$ cat config.mk
export PLATFORM = ihp-sg13g2
export DESIGN_NAME = serial_subtractor
export DESIGN_NICKNAME = d
export VERILOG_FILES = /design/src/rtl/serial_subtractor.sv
export SDC_FILE = /design/constraint.sdc
export NUM_CORES = 1
export LEC_CHECK = 0
export BUFFER_PORTS_ARGS = -buffer_cell sg13g2_buf_2
export CAP_MARGIN = 10
export CORE_ASPECT_RATIO = 1.25
export CORE_MARGIN = 22
export CORE_UTILIZATION = 50
export CTS_CLUSTER_SIZE = 8
export DETAILED_ROUTE_END_ITERATION = 8
export PLACE_DENSITY = 0.88
export SLEW_MARGIN = 25
export SYNTH_ARGS = -nofsm -noshare
export SYNTH_HDL_FRONTEND = slang
export SYNTH_SLANG_ARGS = --single-unit
$ cat constraint.sdc
create_clock -name clk -period 0.8 [get_ports clk]
set_input_delay 0.08 -clock clk [delete_from_list [all_inputs] [get_ports clk]]
set_output_delay 0.08 -clock clk [all_outputs]
set_load 0.05 [all_outputs]
$ cat src/rtl/serial_subtractor.sv
// Digit-serial unsigned subtractor: Diff = A - B - Bin over WIDTH/DIGIT cycles,
// with valid/ready handshakes on both sides and a registered borrow chain.
module serial_subtractor #(
  parameter int WIDTH = 8,
  parameter int DIGIT = 1
) (
  input  logic             clk,
  input  logic             rst,
  input  logic             in_valid,
  output logic             in_ready,
  input  logic [WIDTH-1:0] A,
  input  logic [WIDTH-1:0] B,
  input  logic             Bin,
  output logic             out_valid,
  input  logic             out_ready,
  output logic [WIDTH-1:0] Diff,
  output logic             Borrow,
  output logic             Zero
);

  localparam int CYCLES = WIDTH / DIGIT;
  localparam int CNT_W  = (CYCLES > 1) ? $clog2(CYCLES) : 1;

  typedef enum logic [1:0] {S_IDLE, S_RUN, S_DONE} state_t;

  state_t             state_q, state_d;
  logic [WIDTH-1:0]   a_q, a_d, b_q, b_d, dw_q, dw_d, diff_q, diff_d;
  logic               br_q, br_d, borrow_q, borrow_d, zero_q, zero_d;
  logic [CNT_W-1:0]   cnt_q, cnt_d;
  logic [DIGIT:0]     slice, br_ext;
  logic [WIDTH-1:0]   dw_shift;

  always_comb begin
    // The DIGIT+1-bit slice result carries the borrow-out in its top bit.
    br_ext   = {{DIGIT{1'b0}}, br_q};
    slice    = {1'b0, a_q[DIGIT-1:0]} - {1'b0, b_q[DIGIT-1:0]} - br_ext;
    dw_shift = (dw_q >> DIGIT) | (WIDTH'(slice[DIGIT-1:0]) << (WIDTH - DIGIT));

    state_d  = state_q;
    a_d      = a_q;
    b_d      = b_q;
    dw_d     = dw_q;
    br_d     = br_q;
    cnt_d    = cnt_q;
    diff_d   = diff_q;
    borrow_d = borrow_q;
    zero_d   = zero_q;

    case (state_q)
      S_IDLE: begin
        if (in_valid) begin
          a_d     = A;
          b_d     = B;
          br_d    = Bin;
          cnt_d   = '0;
          state_d = S_RUN;
        end
      end
      S_RUN: begin
        a_d   = a_q >> DIGIT;
        b_d   = b_q >> DIGIT;
        dw_d  = dw_shift;
        br_d  = slice[DIGIT];
        cnt_d = cnt_q + CNT_W'(1);
        if (cnt_q == CNT_W'(CYCLES - 1)) begin
          diff_d   = dw_shift;
          borrow_d = slice[DIGIT];
          zero_d   = (dw_shift == '0);
          state_d  = S_DONE;
        end
      end
      S_DONE: begin
        if (out_ready) state_d = S_IDLE;
      end
      default: state_d = S_IDLE;
    endcase
  end

  always_ff @(posedge clk) begin
    if (rst) begin
      state_q  <= S_IDLE;
      a_q      <= '0;
      b_q      <= '0;
      dw_q     <= '0;
      br_q     <= 1'b0;
      cnt_q    <= '0;
      diff_q   <= '0;
      borrow_q <= 1'b0;
      zero_q   <= 1'b0;
    end else begin
      state_q  <= state_d;
      a_q      <= a_d;
      b_q      <= b_d;
      dw_q     <= dw_d;
      br_q     <= br_d;
      cnt_q    <= cnt_d;
      diff_q   <= diff_d;
      borrow_q <= borrow_d;
      zero_q   <= zero_d;
    end
  end

  assign in_ready  = (state_q == S_IDLE);
  assign out_valid = (state_q == S_DONE);
  assign Diff      = diff_q;
  assign Borrow    = borrow_q;
  assign Zero      = zero_q;

endmodule

$ cat ihp-sg13g2_excerpts/config.mk
# From ihp-sg13g2/config.mk (excerpt)
# A value set with ?= is a default, which the design's own settings replace.
export DONT_USE_CELLS += \
sg13g2_lgcp_1 \
sg13g2_sighold \
sg13g2_slgcp_1 \
sg13g2_dfrbp_2
export MIN_ROUTING_LAYER    ?= Metal2
export MAX_ROUTING_LAYER    ?= Metal5
$ cat ihp-sg13g2_excerpts/tech.lef
# From ihp-sg13g2/lef/sg13g2_tech.lef (excerpt)
LAYER Metal1
  TYPE ROUTING ;
  DIRECTION HORIZONTAL ;
  PITCH 0.42 ;
  WIDTH 0.16 ;
END Metal1
LAYER Metal2
  TYPE ROUTING ;
  DIRECTION VERTICAL ;
  PITCH 0.48 ;
  WIDTH 0.20 ;
END Metal2
LAYER Metal3
  TYPE ROUTING ;
  DIRECTION HORIZONTAL ;
  PITCH 0.42 ;
  WIDTH 0.20 ;
END Metal3
LAYER Metal4
  TYPE ROUTING ;
  DIRECTION VERTICAL ;
  PITCH 0.48 ;
  WIDTH 0.20 ;
END Metal4
LAYER Metal5
  TYPE ROUTING ;
  DIRECTION HORIZONTAL ;
  PITCH 0.42 ;
  WIDTH 0.20 ;
END Metal5
# From ihp-sg13g2/lef/sg13g2_stdcell.lef (excerpt)
SITE CoreSite
  CLASS CORE ;
  SIZE 0.48 BY 3.78 ;
END CoreSite
$ cat ihp-sg13g2_excerpts/setRC.tcl
# From ihp-sg13g2/setRC.tcl (excerpt)
# kohm/um and pF/um, for estimates until the routed wires are extracted.
set_layer_rc -layer Metal2 -resistance 2.53519E-03 -capacitance 1.69121E-04
set_layer_rc -layer Metal3 -resistance 1.54329E-03 -capacitance 1.82832E-04
set_layer_rc -layer Metal4 -resistance 6.31424E-04 -capacitance 1.66454E-04
set_layer_rc -layer Metal5 -resistance 6.84051E-04 -capacitance 8.57431E-05
set_wire_rc -signal -resistance 2.07259E-03 -capacitance 1.73072E-04
set_wire_rc -clock -resistance 2.48603E-03 -capacitance 1.44812E-04
$ cat ihp-sg13g2_excerpts/cells.lib
/* Parts of the Liberty data used for synthesis and timing (excerpt, values as in the source). It
   holds, for a selection of cell families, the type with the most instances after synthesis (run
   1). Some cells of the worst setup path after synthesis (run 1) are included. Some of that path's
   arcs have their delay table, in full. Everything else is left out. */
/* ihp-sg13g2/lib/sg13g2_stdcell_typ_1p20V_25C.lib */
library (sg13g2_stdcell_typ_1p20V_25C) {
  delay_model : table_lookup;
  capacitive_load_unit (1,pf);
  leakage_power_unit : "1pW";
  time_unit : "1ns";
  voltage_unit : "1V";
  input_threshold_pct_fall : 50;
  input_threshold_pct_rise : 50;
  nom_temperature : 25;
  nom_voltage : 1.2;
  output_threshold_pct_fall : 50;
  output_threshold_pct_rise : 50;
  slew_lower_threshold_pct_fall : 20;
  slew_lower_threshold_pct_rise : 20;
  slew_upper_threshold_pct_fall : 80;
  slew_upper_threshold_pct_rise : 80;
  operating_conditions (sg13g2_stdcell_typ_1p20V_25C) {
    process : 1;
    temperature : 25;
    voltage : 1.2;
  }
  lu_table_template (TIMING_DELAY_7x7ds1) {
    variable_1 : input_net_transition;
    variable_2 : total_output_net_capacitance;
  }
  cell (sg13g2_a21oi_1) {
    area : 9.072;
    pin (Y) {
      direction : "output";
      function : "!((A1*A2)+B1)";
      max_capacitance : 0.3;
      timing () {
        related_pin : "A2";
        timing_sense : negative_unate;
        timing_type : combinational;
        cell_rise (TIMING_DELAY_7x7ds1) {
          index_1 ("0.0186, 0.0966, 0.174, 0.3294, 0.6408, 1.263, 2.5074");
          index_2 ("0.001, 0.0234, 0.039, 0.0648, 0.108, 0.18, 0.3");
          values ( \
            "0.0549455, 0.186451, 0.276798, 0.42621, 0.675843, 1.09195, 1.7847", \
            "0.0831245, 0.219637, 0.310125, 0.459486, 0.709508, 1.12567, 1.81979", \
            "0.100136, 0.247476, 0.338835, 0.488364, 0.738427, 1.15533, 1.84734", \
            "0.12236, 0.296557, 0.393826, 0.546295, 0.796906, 1.21322, 1.90683", \
            "0.149599, 0.375366, 0.487611, 0.654506, 0.914106, 1.33362, 2.02739", \
            "0.180584, 0.486707, 0.627909, 0.826543, 1.11728, 1.56075, 2.26428", \
            "0.221985, 0.635455, 0.826465, 1.08257, 1.43728, 1.94731, 2.70578" \
          );
        }
      }
    }
    pin (A1) {
      direction : "input";
      capacitance : 0.00301392;
    }
    pin (A2) {
      direction : "input";
      capacitance : 0.00304949;
    }
    pin (B1) {
      direction : "input";
      capacitance : 0.00287829;
    }
  }
  cell (sg13g2_dfrbpq_1) {
    area : 48.9888;
    cell_leakage_power : 510.516;
    pin (Q) {
      direction : "output";
      function : "IQ";
      max_capacitance : 0.3;
    }
    pin (CLK) {
      direction : "input";
      capacitance : 0.00276968;
    }
    pin (D) {
      direction : "input";
      capacitance : 0.00141962;
    }
    pin (RESET_B) {
      direction : "input";
      capacitance : 0.00508666;
    }
    ff (IQ,IQN) {
      clear : "RESET_B'";
      clocked_on : "CLK";
      next_state : "D";
    }
  }
  cell (sg13g2_inv_1) {
    area : 5.4432;
    pin (Y) {
      direction : "output";
      function : "!(A)";
      max_capacitance : 0.3;
      timing () {
        related_pin : "A";
        timing_sense : negative_unate;
        timing_type : combinational;
        cell_fall (TIMING_DELAY_7x7ds1) {
          index_1 ("0.0186, 0.0966, 0.174, 0.3294, 0.6408, 1.263, 2.5074");
          index_2 ("0.001, 0.0234, 0.039, 0.0648, 0.108, 0.18, 0.3");
          values ( \
            "0.0198838, 0.0721482, 0.106608, 0.163526, 0.258838, 0.417664, 0.68239", \
            "0.0396842, 0.11785, 0.155482, 0.21366, 0.309006, 0.467732, 0.732414", \
            "0.0504068, 0.151895, 0.196172, 0.259858, 0.357974, 0.517016, 0.781368", \
            "0.0639681, 0.20284, 0.259958, 0.33725, 0.447722, 0.613551, 0.87889", \
            "0.0825663, 0.278092, 0.355484, 0.457674, 0.59548, 0.788178, 1.07181", \
            "0.10692, 0.382434, 0.493138, 0.633677, 0.820791, 1.06594, 1.40599", \
            "0.138582, 0.518518, 0.678865, 0.883179, 1.1421, 1.4823, 1.92415" \
          );
        }
      }
    }
    pin (A) {
      direction : "input";
      capacitance : 0.00286745;
    }
  }
  cell (sg13g2_nand2_1) {
    area : 7.2576;
    cell_leakage_power : 81.2456;
    pin (Y) {
      direction : "output";
      function : "!(A*B)";
      max_capacitance : 0.3;
    }
    pin (A) {
      direction : "input";
      capacitance : 0.00288593;
    }
    pin (B) {
      direction : "input";
      capacitance : 0.00297812;
    }
  }
  cell (sg13g2_nor2_1) {
    area : 7.2576;
    cell_leakage_power : 82.9235;
    pin (Y) {
      direction : "output";
      function : "!(A+B)";
      max_capacitance : 0.3;
    }
    pin (A) {
      direction : "input";
      capacitance : 0.00304068;
    }
    pin (B) {
      direction : "input";
      capacitance : 0.00291906;
    }
  }
}
[The excerpt's cells in the synthesized netlist (run 1)]
Cells by type
  dfrbpq_1: number 39, area of all instances 1910.6 um^2
  nor2_1: number 36, area of all instances 261.3 um^2
  nand2_1: number 33, area of all instances 239.5 um^2
  a21oi_1: number 23, area of all instances 208.7 um^2
  inv_1: number 6, area of all instances 32.7 um^2
  types not in the excerpt (18): number 73, area of all instances 868.9 um^2
  all cells: number 210, area of all instances 3521.6 um^2

[Worst setup path after synthesis (run 1), arc by arc]
OpenSTA, ideal clock, no wires.
Start of the path
  path type: reg2reg
  clock arrival at the launching flip-flop: 0.0000 ns
Arc by arc
  dfrbpq_1: timing arc CLK -> Q, edges rise -> rise, input slew 0.0000 ns, load 0.0061 pF, cell delay 0.1623 ns, arrival at the output 0.1623 ns
  buf_4: timing arc A -> X, edges rise -> rise, input slew 0.0368 ns, load 0.0326 pF, cell delay 0.1065 ns, arrival at the output 0.2688 ns
  inv_1: timing arc A -> Y, edges rise -> fall, input slew 0.0497 ns, load 0.0119 pF, cell delay 0.0583 ns, arrival at the output 0.3271 ns
  nor2_1: timing arc B -> Y, edges fall -> rise, input slew 0.0476 ns, load 0.0531 pF, cell delay 0.3525 ns, arrival at the output 0.6796 ns
  nand2b_1: timing arc B -> Y, edges rise -> fall, input slew 0.4462 ns, load 0.0030 pF, cell delay 0.1191 ns, arrival at the output 0.7987 ns
  a21oi_1: timing arc A2 -> Y, edges fall -> rise, input slew 0.0812 ns, load 0.0014 pF, cell delay 0.0801 ns, arrival at the output 0.8788 ns
At the end point
  arrival: 0.8788 ns
  data required time: 0.6738 ns
  path slack: -0.2049 ns

==> results.toml, run 1 <==
[routing]
wl_metal3_um = 2930
drc = 0
wl_metal4_um = 747
routed-via-count = 1937
antenna_left = 0
wire_per_inst_um = 26.3
wl_metal2_um = 4930
wl_um = 8650
drt-initial-drc-count = 154
viasPerCell = 5.89
dr.pass1.iters = 4

[critical_path]
path_buf_inv = 2
crit_start = "state_q[0]"
startpoint_type = "flip-flop"
crit_type = "flip-flop to flip-flop"
cp_cell_sequence = "nand4_1 > buf_2 > nand2b_2 > buf_8 > o21ai_1"
endpoint_kind = "flip-flop"
path_max_fanout = 4
critPathArrivalTime_ps = 1040
crit_family = "simple AND/OR/NAND/NOR gates"
timing.rr.start = "state_q[0]"
cp_slowest_stage_delay_ps = 210
crit_slowest_cell = "dfrbpq_2"
worstPathRequired_ps = 890

[sta]
setup_ws_ps = -147
hold_viol = 0
fin_crit_ps = 947
maxSlewViolCount = 0
clock.fmax_mhz = 1060
setup_viol = 36
finalSetupTns_ps = -3640
fin_skew_ps = 4.58
drv_fanout = 0
min_period_over_period_pct = 118
worstMarginPinSlew_ps = 184
max-slew-margin-rel_pct = 92.6
whs_ps = 82.4
rsz0062_at_grt = "true"

[power_and_ir_drop]
swShare_pct = 18.0
power_frac_clock_pct = 22.8
internal-power_mw = 3.48
seqPwrFrac_pct = 65.4
vdd_drop_max_mv = 4.64
comb_power_share_pct = 11.8
finalPower_mw = 4.25
leakagePower_nw = 153
power.density_mw_per_mm2 = 844
switching_power_mw = 0.765

[placement]
place_ws_ps = -96.7
placed_area_mm2 = 0.00427
gp_congestion = 0.470
dp_hpwl_um = 5120
io_buffers = 32

[floorplan]
start_util_pct = 51.8
core_area_mm2 = 0.00679
fp.dieW_um = 119
fp.dieH_um = 138
ios = 33
die_area_mm2 = 0.0164
taps = 0
rows = 24

[run_status]
violations = "negative setup slack"
outcome = "finished, violations left"

[final_layout]
syn_to_final_growth_pct = 43.0
antennaDiodeCount = 0
final_area_mm2 = 0.00503
fin_nets = 345
drive_above_1_share_pct = 36.5

[logic_synthesis]
synth_area_leaders = "dfrbpq_1 54%, mux2_1 7.7%, nor2_1 7.4%"
synth_top_area_cell = "dfrbpq_1"
yosysWarningCount = 1
seq_area_frac_synth_pct = 54.3
synth_cell_types = 23
synthXorXnorAreaFrac_pct = 0.824
ys.flop_type = "dfrbpq_1"
synthMuxAreaShare_pct = 7.73
yosys.area_share.simple_pct = 23.2
synthCells = 210
netlist_area_mm2 = 0.00352
synth_comb_area_leader = "simple AND/OR/NAND/NOR gates"
ys_seq_elements = 39
yosys.area.top_type_share_pct = 54.3
synth-compound-area-share_pct = 8.96
avgSynthCellArea_um2 = 16.8

[clock_network]
path_clk_slew_ps = 40
worstSkewPairLatency_ps = 230
numCtsBuffers = 9
clockRootBuffer = "buf_4"
cts_buffer_depth = 2
cts_tree = "built"
clock_sinks = 39
ctsHoldBuffers = 0
htree_levels = 3

[global_routing]
grt_pass1_vias = 1709
track_usage_pct = 6.32
grt-ovfl-total = 0
antenna_found_initial = 0
grt_max_degree = 9
grt_pass1_wl_um = 11300

[job]
cap_viol_max_count = 0

[hold_path]
min_path_type = "input pin to flip-flop"
worstHoldStart = "out_ready"
-- area by class of cell --
type,instances,area [µm²]
flip-flops and latches,39,1920
fillers,274,1760
multi-input cells,152,1650
repair buffers,77,947
tie cells,39,283
clock buffers,15,174
inverters,6,52.6
clock inverters,1,5.44
-- cell usage after synthesis (all sizes together), types with 4 or more instances --
| cell | number |
|---|---|
| nor2 | 37 |
| a22oi | 4 |
| a21oi | 23 |
| nor2b | 4 |
| nor3 | 16 |
| inv | 6 |
| mux2 | 15 |
| dfrbpq | 39 |
| buf | 12 |
| o21ai | 7 |
| nand2b | 4 |
| nand2 | 33 |
-- kinds of logic after synthesis --
logic type	count (synthesis)
muxes	15
other	1
DFF	39
AOI/OAI and AO/OA	34
and+or+nand+nor	101
xor gates and xnor gates	2
buffers and inverters	18
-- per-layer routing --
layer	part of all wire, %	vias up	track usage [%]
Metal1	-	927	-
Metal2	57	896	18.2
Metal3	34	108	8.16
Metal4	8.6	6	0.114
Metal5	0.58	-	0
-- worst reg2reg max path, stage delays in order, from the launching register on --
cell      delay (ps)
dfrbpq_2         210
nand4_1          150
buf_2            120
nand2b_2         140
buf_8            100
o21ai_1          100
-- flip-flops by register name, summed over array words and instances (netlist names) --
name     cells
Borrow       1
Diff         8
Zero         1
a_q          8
b_q          8
br_q         1
cnt_q        3
dw_q         7
state_q      2
-- power by group through the flow --
stage,Clock (mW),Sequential [mW],Combinational (mW)
6_report,0.970,2.78,0.502
5_1_grt,1.05,2.78,0.537
4_1_cts,0.972,2.77,0.388
3_5_place_dp,0,2.80,0.358
3_3_place_gp,0,2.80,0.348
2_1_floorplan,0,2.79,0.260
-- path summary, 6_finish.rpt --
check,to,slack [ps],cells after the start
setup / recovery,Zero,-150,5
hold / removal,state_q[1],80,3
setup reg to reg,Zero,-150,5
hold reg to reg,Diff[3],310,2
-- placed cells by master (no fill, tap or decap), types with 2 or more instances in the layout --
| cell type | count |
|---|---|
| a21oi_1 | 9 |
| a21oi_2 | 14 |
| a22oi_1 | 4 |
| buf_1 | 26 |
| buf_2 | 37 |
| buf_4 | 12 |
| buf_8 | 16 |
| dfrbpq_1 | 35 |
| dfrbpq_2 | 4 |
| inv_1 | 4 |
| mux2_1 | 15 |
| nand2_1 | 19 |
| nand2_2 | 14 |
| nand2b_1 | 2 |
| nand2b_2 | 2 |
| nand3b_1 | 3 |
| nor2_1 | 29 |
| nor2_2 | 8 |
| nor2b_1 | 4 |
| nor3_1 | 7 |
| nor3_2 | 9 |
| nor4_1 | 2 |
| o21ai_1 | 7 |
| tiehi | 39 |
| xnor2_1 | 2 |
-- timing repair --
item	in CTS	in global routing
resized for setup	30	54
setup buffers	6	9
pin swaps	11	17
setup endpoints to repair	39	41
-- stage by stage --
stage | instances | util [%]
floorplan | 248 | -
global placement | 302 | 62.9
detailed placement | 302 | 62.9
CTS | 323 | 68.5
global route | 329 | 74.1
finish | 329 | 74.1
No activity file was read; power rests on OpenSTA's default activity.
==> inputs of run 2 (changes only) <==
--- a/config.mk
+++ b/config.mk
@@ -12,7 +12,7 @@
 export CORE_UTILIZATION = 50
 export CTS_CLUSTER_SIZE = 8
 export DETAILED_ROUTE_END_ITERATION = 8
-export PLACE_DENSITY = 0.88
+export PLACE_DENSITY = 0.85
 export SLEW_MARGIN = 25
 export SYNTH_ARGS = -nofsm -noshare
 export SYNTH_HDL_FRONTEND = slang
==> constraint.sdc (replaced) <==
create_clock -name clk -period 1 [get_ports clk]
set_input_delay 0.1 -clock clk [delete_from_list [all_inputs] [get_ports clk]]
set_output_delay 0.1 -clock clk [all_outputs]
set_load 0.05 [all_outputs]
==> run 2 against run 1 <==
The flow now finishes without violations. Global-route usage is 0.92 points lower. Non-clock buffer count is 15 lower. Final area is 13% lower. Combinational power is 46% lower. Routed wire length is 29% lower. Largest power group unchanged.
==> results.toml, run 2 (synthesized netlist as in run 1, its figures left out) <==
[placement]
io_buffers = 32
dp.cells = 295
placed_area_mm2 = 0.00415
gp_congestion = 0.481
dp_hpwl_um = 4860

[clock_network]
cts_buffer_depth = 2
clock_sinks = 39
path_clk_slew_ps = 40
ctsHoldBuffers = 0
worstSkewPairLatency_ps = 220
cts_tree = "built"
clockRootBuffer = "buf_4"
htree_levels = 3
numCtsBuffers = 9

[floorplan]
fp.dieW_um = 119
start_util_pct = 51.8
ios = 33
rows = 24
fp.dieH_um = 138
die_area_mm2 = 0.0164
core_area_mm2 = 0.00679
taps = 0

[hold_path]
min_path_type = "input pin to flip-flop"
worstHoldStart = "rst"
holdPathEnd = "Borrow"
hold_depth = 2

[sta]
fin_crit_ps = 928
fin_skew_ps = 2.67
hold_viol = 0
max-slew-margin-rel_pct = 92.1
setup_viol = 0
rsz0062_at_grt = "false"
maxSlewViolCount = 0
finalSetupTns_ps = 0
drv_fanout = 0
worstMarginPinSlew_ps = 198
clock.fmax_mhz = 1080
min_period_over_period_pct = 92.8

[global_routing]
grt-ovfl-total = 0
antenna_found_initial = 0
grt_max_degree = 9
grt_pass1_wl_um = 9640
track_usage_pct = 5.40
grt_pass1_vias = 1596

[run_status]
outcome = "completed"

[final_layout]
mostFrequentLayoutCell = "tiehi"
antennaDiodeCount = 0
final_cell_mix = "39 x tiehi, 37 x dfrbpq_1, 35 x nor2_1, 35 x buf_2, 33 x nand2_1"
fillers = 375
multiInputGateArea_mm2 = 0.00146
seq_area_mm2 = 0.00191
final_area_mm2 = 0.00436
syn_to_final_growth_pct = 23.8
fin_nets = 330
drive_above_1_share_pct = 18.2
fin_cells = 308

[power_and_ir_drop]
leakagePower_nw = 167
power.density_mw_per_mm2 = 726
vdd_drop_max_mv = 9.22

[critical_path]
worstPathRequired_ps = 1090
path_max_fanout = 8
startpoint_type = "flip-flop"
crit_type = "flip-flop to flip-flop"
critPathArrivalTime_ps = 1020
timing.rr.start = "state_q[0]"
worst_r2r_endpoint = "Zero"
ff2ff_setup_slack_ps = 70
endpoint_kind = "flip-flop"
rr_worst_depth = 4

[routing]
wl_um = 6140
viasPerCell = 5.22
drc = 0
antenna_left = 0
routed-via-count = 1608
dr.pass1.iters = 4
drt-initial-drc-count = 86
wire_per_inst_um = 19.9

[job]
cap_viol_max_count = 0
## run 2: cell count changes in the layout (fill, tap and decap cells not counted), moves of 2 or more
cell / change
buf_1: -2
nand2_1: +14
nor2_1: +6
dfrbpq_1: +2
dfrbpq_2: -2
a21oi_1: +13
nor2_2: -6
a21oi_2: -13
nor3_1: +8
inv_1: +3
nand2_2: -14
nor3_2: -8
buf_2: -2
buf_8: -16
## run 2: where the power goes
| group | switching [mW] | total (mW) | internal [mW] |
|---|---|---|---|
| logic | 0.141 | 0.269 | 0.128 |
| clock network | 0.343 | 0.676 | 0.332 |
| registers | 0.0316 | 2.22 | 2.19 |
## run 2: metrics by stage
step	power (mW)	hold WS [ps]	setup WS (ps)	utilization, %
CTS	3.18	45.4	4.12	63.2
finish	3.16	59.2	72.1	64.2
global route	3.28	39.5	3.25	64.2
floorplan	2.43	214	121	-
global placement	2.49	286	49.3	61.2
detailed placement	2.50	290	12.1	61.2
## run 2: what timing repair did
| item | 4_1_cts | 5_1_grt |
|---|---|---|
| pin swaps | 1 | 2 |
| resized for setup | 1 | 11 |
| setup buffers | 0 | 3 |
| setup endpoints to repair | 2 | 23 |
## run 2: worst max path at each step
stage               cells past startpoint       to        from
global route                            5  dw_q[4]  state_q[1]
CTS                                     5   b_q[1]  state_q[0]
finish                                  4     Zero  state_q[0]
floorplan                               5   Borrow  state_q[0]
detailed placement                      5   b_q[3]  state_q[0]
global placement                        5  Diff[4]    cnt_q[0]
## run 2: area by class of cell
cell class	count	area share, %
multi-input combinational	152	33.4
clock inverter	1	0.125
tie	39	6.49
inverter	6	0.749
sequential	39	43.9
timing repair buffer	62	12.3
clock buffer	9	3.00
## run 2: routing by layer
metal,vias up,track usage [%],wire (µm)
Metal1,894,-,-
Metal2,700,14.7,3570
Metal3,14,7.75,2490
Metal4,0,0,78
Metal5,-,0,0
## run 2: worst max-delay path: stages, from the launching register on
cell      delay [ps]
dfrbpq_2         230
nand4_1          190
nand2b_2         180
buf_4            110
o21ai_1           90
==> inputs of run 3 (changes only) <==
--- a/config.mk
+++ b/config.mk
@@ -12,7 +12,8 @@
 export CORE_UTILIZATION = 50
 export CTS_CLUSTER_SIZE = 8
 export DETAILED_ROUTE_END_ITERATION = 8
-export PLACE_DENSITY = 0.85
+export HOLD_SLACK_MARGIN = 0.05
+export PLACE_DENSITY = 0.78
 export SLEW_MARGIN = 25
 export SYNTH_ARGS = -nofsm -noshare
 export SYNTH_HDL_FRONTEND = slang
==> run 3 against run 2 <==
Power hardly changed. Register-to-register slack worse by 40 ps. Final area is 0.33% higher. Via count is 1.2% higher. Highest routed layer unchanged. Routed wire length is 1.5% higher. Largest cell class unchanged. Cell count stayed put.
==> results.toml, run 3 (synthesized netlist as in run 1, its figures left out) <==
[power_and_ir_drop]
comb_power_share_pct = 8.6
finalPower_mw = 3.17
leakagePower_nw = 169
vdd_drop_max_mv = 7.05
seqPwrFrac_pct = 70.1
internal-power_mw = 2.65
swShare_pct = 16.3
power.density_mw_per_mm2 = 724
switching_power_mw = 0.515
power_frac_clock_pct = 21.3

[floorplan]
fp.dieW_um = 119
rows = 24
taps = 0
ios = 33
start_util_pct = 51.8
core_area_mm2 = 0.00679
die_area_mm2 = 0.0164
fp.dieH_um = 138

[run_status]
outcome = "completed"

[placement]
dp.cells = 294
gp_congestion = 0.491
io_buffers = 32
place_ws_ps = -4.96
dp_hpwl_um = 4890

[clock_network]
clockRootBuffer = "buf_4"
path_clk_slew_ps = 40
cts_buffer_depth = 2
worstSkewPairLatency_ps = 230
clock_sinks = 39
htree_levels = 3
cts_tree = "built"
numCtsBuffers = 9

[final_layout]
mostFrequentLayoutCell = "buf_2"
fin_nets = 330
syn_to_final_growth_pct = 24.2
fin_cells = 308
final_cell_mix = "41 x buf_2, 39 x tiehi, 37 x dfrbpq_1"
seq_area_mm2 = 0.00191
multiInputGateArea_mm2 = 0.00144
antennaDiodeCount = 0
drive_above_1_share_pct = 19.2
postLayoutCoreUtil_pct = 64.4
fillers = 357

[global_routing]
grtUsagemetal2_pct = 15.3
top_usage_layer = "Metal2"
use_metal4_pct = 0
grt_pass1_vias = 1662
grt-ovfl-total = 0
grt_pass1_wl_um = 10000
grt_max_degree = 9
track_usage_pct = 5.60
grt.metal3_usage_pct = 7.94
antenna_found_initial = 0

[routing]
wire_per_inst_um = 20.2
dr.pass1.iters = 4
antenna_left = 0
drt-initial-drc-count = 80
viasPerCell = 5.29
drc = 0
wl_um = 6230
routed-via-count = 1628

[sta]
setup_ws_ps = 33.5
setup_viol = 0
max-slew-margin-rel_pct = 91.7
fin_skew_ps = 4.87
drv_fanout = 0
clock.fmax_mhz = 1030
maxSlewViolCount = 0
worstMarginPinSlew_ps = 207
fin_crit_ps = 966
min_period_over_period_pct = 96.6
hold_viol = 0

[critical_path]
crit_slowest_cell = "dfrbpq_2"
path_max_fanout = 8
endpoint_kind = "flip-flop"
startpoint_type = "flip-flop"
ff2ff_setup_slack_ps = 30
worstPathRequired_ps = 1110
critPathArrivalTime_ps = 1070
cp_slowest_stage_delay_ps = 230
crit_type = "flip-flop to flip-flop"
cp_cell_sequence = "nand4_1 > nand2b_1 > buf_2 > nand2_1 > a21oi_1"

[hold_path]
min_path_type = "input pin to flip-flop"

[job]
cap_viol_max_count = 0
==> run 3: final cells by class <==
cell class                 instances  share of cell area [%]
sequential                        39                    43.8
multi-input combinational        152                    33.0
timing repair buffer              62                    12.9
tie                               39                    6.47
clock buffer                       9                    2.99
inverter                           6                   0.747
clock inverter                     1                   0.124
==> run 3: power by group through the flow <==
stage          Sequential (mW)  Combinational (mW)  Clock [mW]
2_1_floorplan             2.23               0.195           0
3_3_place_gp              2.24               0.257           0
3_5_place_dp              2.24               0.261           0
4_1_cts                   2.22               0.265       0.695
5_1_grt                   2.22               0.305       0.752
6_report                  2.22               0.272       0.676
==> run 3: critical path: cells and delay by family (launching register included) <==
family                 cells  cell delay, ps
AO/OA/AOI/OAI              1              60
buffers and inverters      1             130
flip-flops                 1             230
AND/OR/NAND/NOR            3             420
==> run 3: path summary, 6_finish.rpt <==
path	from	end	cells past startpoint
max reg2reg	state_q[0]	Diff[3]	5
min reg2reg	Diff[4]	Diff[4]	2
max	state_q[0]	Diff[3]	5
min	out_ready	state_q[1]	3
==> run 3: what timing repair did <==
| item | 4_1_cts | 5_1_grt |
|---|---|---|
| endpoints found under the setup margin | 4 | 18 |
| cloned | 0 | 0 |
| setup buffers | 0 | 3 |
| gates resized for setup | 2 | 8 |
| endpoints found under the hold margin | 2 | 0 |
| hold buffers | 1 | 0 |
| pin swaps | 0 | 1 |
==> run 3: per-stage QoR <==
step | hold slack (ps) | TNS (ps) | instance area (µm²)
3_3_place_gp | 288 | 0 | 4160
5_1_grt | 92.6 | -17.2 | 4370
6_report | 102 | 0 | 4370
2_1_floorplan | 214 | 0 | 3800
4_1_cts | 98.0 | 0 | 4320
3_5_place_dp | 290 | -6.14 | 4160
==> run 3: metal layers <==
metal	routed length [µm]	share of wire (%)
Metal5	0	0
Metal4	121	1.9
Metal3	2530	41
Metal2	3580	57
